**src/rtl/axi_link_bringup_seq.sv**
```systemverilog
// axi_link_bringup_seq: link bring-up sequencer (align -> rx online -> tx online) with timeout, backoff and retry limit.
module axi_link_bringup_seq #(
  parameter int DELAY_WIDTH = 16,
  parameter int RETRY_WIDTH = 4
) (
  input  logic                   clk_wr,
  input  logic                   rst_wr,
  input  logic                   phy_ready,
  input  logic                   align_done,
  input  logic                   link_lost,
  input  logic                   clr_fail,
  input  logic [DELAY_WIDTH-1:0] delay_x_value,
  input  logic [DELAY_WIDTH-1:0] delay_y_value,
  input  logic [DELAY_WIDTH-1:0] delay_z_value,
  input  logic [RETRY_WIDTH-1:0] max_retry,
  output logic                   rx_online,
  output logic                   tx_online,
  output logic                   link_up,
  output logic                   link_fail,
  output logic [2:0]             state,
  output logic [RETRY_WIDTH-1:0] retry_cnt
);
  typedef enum logic [2:0] {
    IDLE = 3'd0, WAIT_ALIGN = 3'd1, DLY_X = 3'd2, DLY_Y = 3'd3,
    ONLINE = 3'd4, BACKOFF = 3'd5, FAIL = 3'd6, BAD = 3'd7
  } state_t;
  state_t                 state_q, state_d;
  logic [DELAY_WIDTH-1:0] cnt_q, dly_q, dly_d;
  logic [RETRY_WIDTH-1:0] retry_q, retry_d;
  logic                   rx_q, tx_q, up_q, fail_q;
  logic                   done, lost, chg;
  // A zero delay behaves as one cycle; the counter saturates at its terminal value.
  assign done = (dly_q == '0) || (cnt_q == dly_q - 1'b1);
  assign lost = !phy_ready || link_lost;
  assign chg  = state_d != state_q;
  always_comb begin
    state_d = IDLE;
    case (state_q)
      IDLE:       state_d = phy_ready ? WAIT_ALIGN : IDLE;
      WAIT_ALIGN: state_d = !phy_ready ? IDLE : align_done ? DLY_X :
                            (dly_q != '0 && done) ? BACKOFF : WAIT_ALIGN;
      DLY_X:      state_d = lost ? BACKOFF : done ? DLY_Y : DLY_X;
      DLY_Y:      state_d = lost ? BACKOFF : done ? ONLINE : DLY_Y;
      ONLINE:     state_d = lost ? BACKOFF : ONLINE;
      BACKOFF:    state_d = !done ? BACKOFF :
                            (max_retry != '0 && retry_q >= max_retry) ? FAIL : IDLE;
      FAIL:       state_d = clr_fail ? IDLE : FAIL;
      default:    state_d = IDLE;
    endcase
  end
  assign dly_d   = state_d == DLY_X ? delay_x_value : state_d == DLY_Y ? delay_y_value : delay_z_value;
  assign retry_d = (chg && state_d == BACKOFF) ? (&retry_q ? retry_q : retry_q + 1'b1) :
                   (chg && (state_d == ONLINE || state_q == FAIL)) ? '0 : retry_q;
  always_ff @(posedge clk_wr or posedge rst_wr) begin
    if (rst_wr) begin
      state_q <= IDLE;
      cnt_q   <= '0;
      dly_q   <= '0;
      retry_q <= '0;
      rx_q    <= 1'b0;
      tx_q    <= 1'b0;
      up_q    <= 1'b0;
      fail_q  <= 1'b0;
    end else begin
      state_q <= state_d;
      cnt_q   <= chg ? '0 : done ? cnt_q : cnt_q + 1'b1;
      dly_q   <= chg ? dly_d : dly_q;
      retry_q <= retry_d;
      rx_q    <= state_d == DLY_Y || state_d == ONLINE;
      tx_q    <= state_d == ONLINE;
      up_q    <= state_d == ONLINE;
      fail_q  <= state_d == FAIL;
    end
  end
  assign rx_online = rx_q;
  assign tx_online = tx_q;
  assign link_up   = up_q;
  assign link_fail = fail_q;
  assign state     = state_q;
  assign retry_cnt = retry_q;
endmodule

```
**config.mk**
```make
export PLATFORM = asap7
export DESIGN_NAME = axi_link_bringup_seq
export DESIGN_NICKNAME = d
export VERILOG_FILES = /design/src/rtl/axi_link_bringup_seq.sv
export SDC_FILE = /design/constraint.sdc
export NUM_CORES = 1
export LEC_CHECK = 0
export BUFFER_PORTS_ARGS = -buffer_cell BUFx2_ASAP7_75t_R
export CAP_MARGIN = 30
export CORE_MARGIN = 1
export CORE_UTILIZATION = 45
export CORNER = BC
export DETAILED_ROUTE_END_ITERATION = 8
export PLACE_DENSITY_LB_ADDON = 0.1
export SLEW_MARGIN = 0
export SYNTH_ARGS = -nofsm -noshare
export SYNTH_HDL_FRONTEND = slang
export SYNTH_SLANG_ARGS = --single-unit
```
**constraint.sdc**
```tcl
# times in ps, capacitances in fF
create_clock -name clk_wr -period 761 [get_ports clk_wr]
set_input_delay 190.25 -clock clk_wr [delete_from_list [all_inputs] [get_ports clk_wr]]
set_output_delay 190.25 -clock clk_wr [all_outputs]
set_load 1 [all_outputs]
```
==> flow_metrics.env <==
export IMPL_worst_path_max_fanout=33
export IMPL_cp_endpoint="retry_cnt[0]"
export IMPL_cp_start_kind="input port"
export IMPL_holdCritPathClass="register to register"
export IMPL_synthFlopType="DFFASRHQNx1"
export IMPL_num_rows=37
export IMPL_wirelength_um=946
export IMPL_wire_per_inst_um=1.792
export IMPL_place_ws_ps=262.9
export IMPL_pwr_share_clk_pct=9.2
export IMPL_crit_family="simple AND/OR/NAND/NOR gates"
export IMPL_skew_ps=4.832
export IMPL_core_um2=102.5
export IMPL_critical_path_cell_chain="BUFx2, AND2x2, MAJx2, MAJx2, OAI21x1, OA211x2, OR3x1, XNOR2x2, AND3x1, AO221x1, AO21x1"
export IMPL_crit_type="input port to register"
export IMPL_ir_drop_mv=3.078
export IMPL_cp_num_buf_inv=1
export IMPL_grt_max_degree=43
export IMPL_drive_gt1_share_pct=38.99
export IMPL_drtIter0Drc=97
export IMPL_post_route_min_period_ps=456.1
export IMPL_start_util_pct=46.64
export IMPL_power_frac_comb_pct=64.1
export IMPL_finalMaxSlewViolations=0
export IMPL_power_uw=564.9
export IMPL_maxCapViolCount=0
export IMPL_synth_cells=357
export IMPL_postRouteAntennaNets=0
export IMPL_fp_dieH_um=12.31
export IMPL_viasPerCell=6.744
export IMPL_synthArstFlopShare_pct=100.0
export IMPL_cts_made_buffers=5
export IMPL_insertion_delay_ps=41
export IMPL_grtUsageTotal_pct=7.811
export IMPL_hold_viol_final=0
export IMPL_ys_top_cells_by_area="DFFASRHQNx1 33%, AO21x1 7.9%, XNOR2x2 6.0%, OA21x2 4.5%, AO22x1 4.4%"
export IMPL_tightest_slew_ps=152.8
export IMPL_relSlewSlack_pct=52.24
export IMPL_power_density_mw_per_mm2=10150
export IMPL_cts_clk_slew_worst_paths_ps=27
export IMPL_ys_ff_latch=42
export IMPL_leakagePower_uw=0.02965
export IMPL_swShare_pct=41.37
export IMPL_min_period_over_period_pct=59.94
export IMPL_status="complete, no violations"
export IMPL_wl_m4_um=96
export IMPL_htreeDepth=2
export IMPL_fmax_ghz=2.192
export IMPL_synth_top_area_share_pct=33.30
export IMPL_yosysTopAreaCell="DFFASRHQNx1"
export IMPL_clkSinkCount=42
export IMPL_crit_cells=11
export IMPL_io_pins=69
export IMPL_crit_top_cell="MAJx2"
export IMPL_vias=3561
export IMPL_ys_types=39
export IMPL_grt_overflow_total=0
export IMPL_avgSynthCellArea_um2=0.1339
export IMPL_startpoint="max_retry[0]"
export IMPL_synth_warnings=1
export IMPL_dr_wl_m3_um=420
export IMPL_first_pass_iters=3
export IMPL_reg2reg_depth=11
export IMPL_dieArea_um2=151.5
export IMPL_grt_pass1_vias=3322
export IMPL_syn_to_final_growth_pct=16.41
export IMPL_syn_cell_area_um2=47.81
export IMPL_min_path_cells=2
export IMPL_slowest_stage="AND3x1"
export IMPL_ctsResizeCount=0
export IMPL_cp_slowest_stage_delay_ps=78
export IMPL_m2Wirelength_um=394
export IMPL_nNetsFinal=511
export IMPL_grt_pass1_wl_um=1544
export IMPL_setup_tns_ps=0
export IMPL_die_w_um=12.31
export IMPL_routabilityCongestion=0.5669
export IMPL_setup_slack_ps=304.9
export IMPL_cp_data_arrival_time_ps=484
export IMPL_r2r_end="retry_cnt[0]"
export IMPL_r2r_start="dly_q[1]"
export IMPL_clock_root_buffer="BUFx2"
export IMPL_diodes=0
export IMPL_drc=0
export IMPL_postCtsHoldBufs=0
export IMPL_internal_power_uw=331.2
export IMPL_yosysSeqAreaShare_pct=33.30
export IMPL_dp_hpwl_um=748.4
export IMPL_setup_viol=0
export IMPL_rsz0062_at_grt="false"
export IMPL_endpoint_kind="register"
export IMPL_postCtsSetupBuffers=0
export IMPL_crit_required_ps=789
export IMPL_switchingPower_uw=233.7
export IMPL_dr_max_layer_used="M5"
export IMPL_postLayoutCoreUtil_pct=54.30
export IMPL_portBuffers=68
export IMPL_cts_tree="built"
export IMPL_seqPwrFrac_pct=26.7
export IMPL_cts_buffer_depth=2
export IMPL_r2r_slack_ps=310
[metal layers]
layer / vias up / track usage (%)
M1: 1402 / -
M2: 1918 / 18.60
M3: 206 / 13.97
M4: 35 / 3.430
M5: 0 / 2.584
M6: 0 / 0
M7: - / 0
[worst register-to-register path, stage delays in order (launching register included)]
cell and delay [ps]:
DFFASRHQNx1 61, AND3x2 43, AND5x1 40, XNOR2x2 27
AO221x1 23, AND4x2 22, OA211x2 32, OR3x1 29
XNOR2x2 27, AND3x1 78, AO221x1 43, AO21x1 16
[layout make-up]
type                       instances  area, um2
clock inverter                     1    0.08748
sequential                        42      15.92
tap                               74      2.158
tie                               42      1.837
multi-input combinational        257      28.26
timing repair buffer              69      5.045
clock buffer                       7     0.7727
fill                             569      46.85
inverter                          36      1.575
[power groups by stage]
stage	logic [uW]	clock network (uW)	registers, uW
3_5_place_dp	362	0	153
2_1_floorplan	352	0	136
6_report	362	52.1	151
5_1_grt	379	56.0	154
4_1_cts	363	53.5	151
3_3_place_gp	359	0	153
[Yosys cell counts (all sizes together) (2+ instances only)]
cell / instances
AND5: 7
NOR2: 9
OA21: 21
DFFASRHQN: 42
NAND3: 3
INV: 36
OA211: 8
AND3: 19
AOI21: 2
NAND2: 18
AND2: 16
BUF: 21
XOR2: 13
NOR3: 2
OAI21: 10
AND4: 8
OR3: 18
OR4: 8
AO21: 43
XNOR2: 18
OR2: 9
MAJ: 2
AO221: 2
AO22: 16
[registers in the layout (all words and copies together) (netlist names)]
signal / cells
state: 3
rx_online: 1
retry_cnt: 4
dly_q: 16
cnt_q: 16
link_fail: 1
link_up: 1
[worst min-delay path by stage]
stage                endpoint  slack, ps  startpoint
finish              dly_q[13]         56   dly_q[13]
global route        dly_q[15]         58   dly_q[15]
CTS                  cnt_q[1]         56    cnt_q[1]
detailed placement  dly_q[13]         56   dly_q[13]
global placement     cnt_q[1]         55    cnt_q[1]
floorplan            cnt_q[1]         51    cnt_q[1]
[through the flow]
step | hold WS [ps] | instance area (um2) | std cells
final | 55.63 | 55.65 | 528
after global routing | 58.10 | 55.65 | 528
after CTS | 56.36 | 55.65 | 528
after detailed placement | 55.76 | 54.79 | 520
after global placement | 55.45 | 54.79 | 520
after floorplan | 51.36 | 49.60 | 398
[placed cells by master (no fill, tap or decap), drive strengths merged, types with 2 or more instances in the layout]
cell / Yosys / layout
OR2: 9 / 9
OA21: 21 / 21
INV: 36 / 37
XNOR2: 18 / 18
TIEHI: 1 / 42
NOR3: 2 / 2
XOR2: 13 / 13
AND3: 19 / 19
NOR2: 9 / 9
OAI21: 10 / 10
OR4: 8 / 8
AND5: 7 / 7
AND2: 16 / 16
AO221: 2 / 2
MAJ: 2 / 2
DFFASRHQN: 42 / 42
AO21: 43 / 43
AND4: 8 / 8
NAND2: 18 / 18
NAND3: 3 / 3
OR3: 18 / 18
AO22: 16 / 16
BUF: 21 / 76
OA211: 8 / 8
AOI21: 2 / 2
[kinds of logic after synthesis]
kind of cell	Yosys count	share of synthesized area [%]
xor gates and xnor gates	31	10.40
AOI/OAI and AO/OA	106	23.70
and+or+nand+nor	118	24.46
DFF	42	33.30
other	1	0.09149
adders and majority gates	2	0.5489
buffers and inverters	57	7.502
Power figures use the tool's default switching activity.
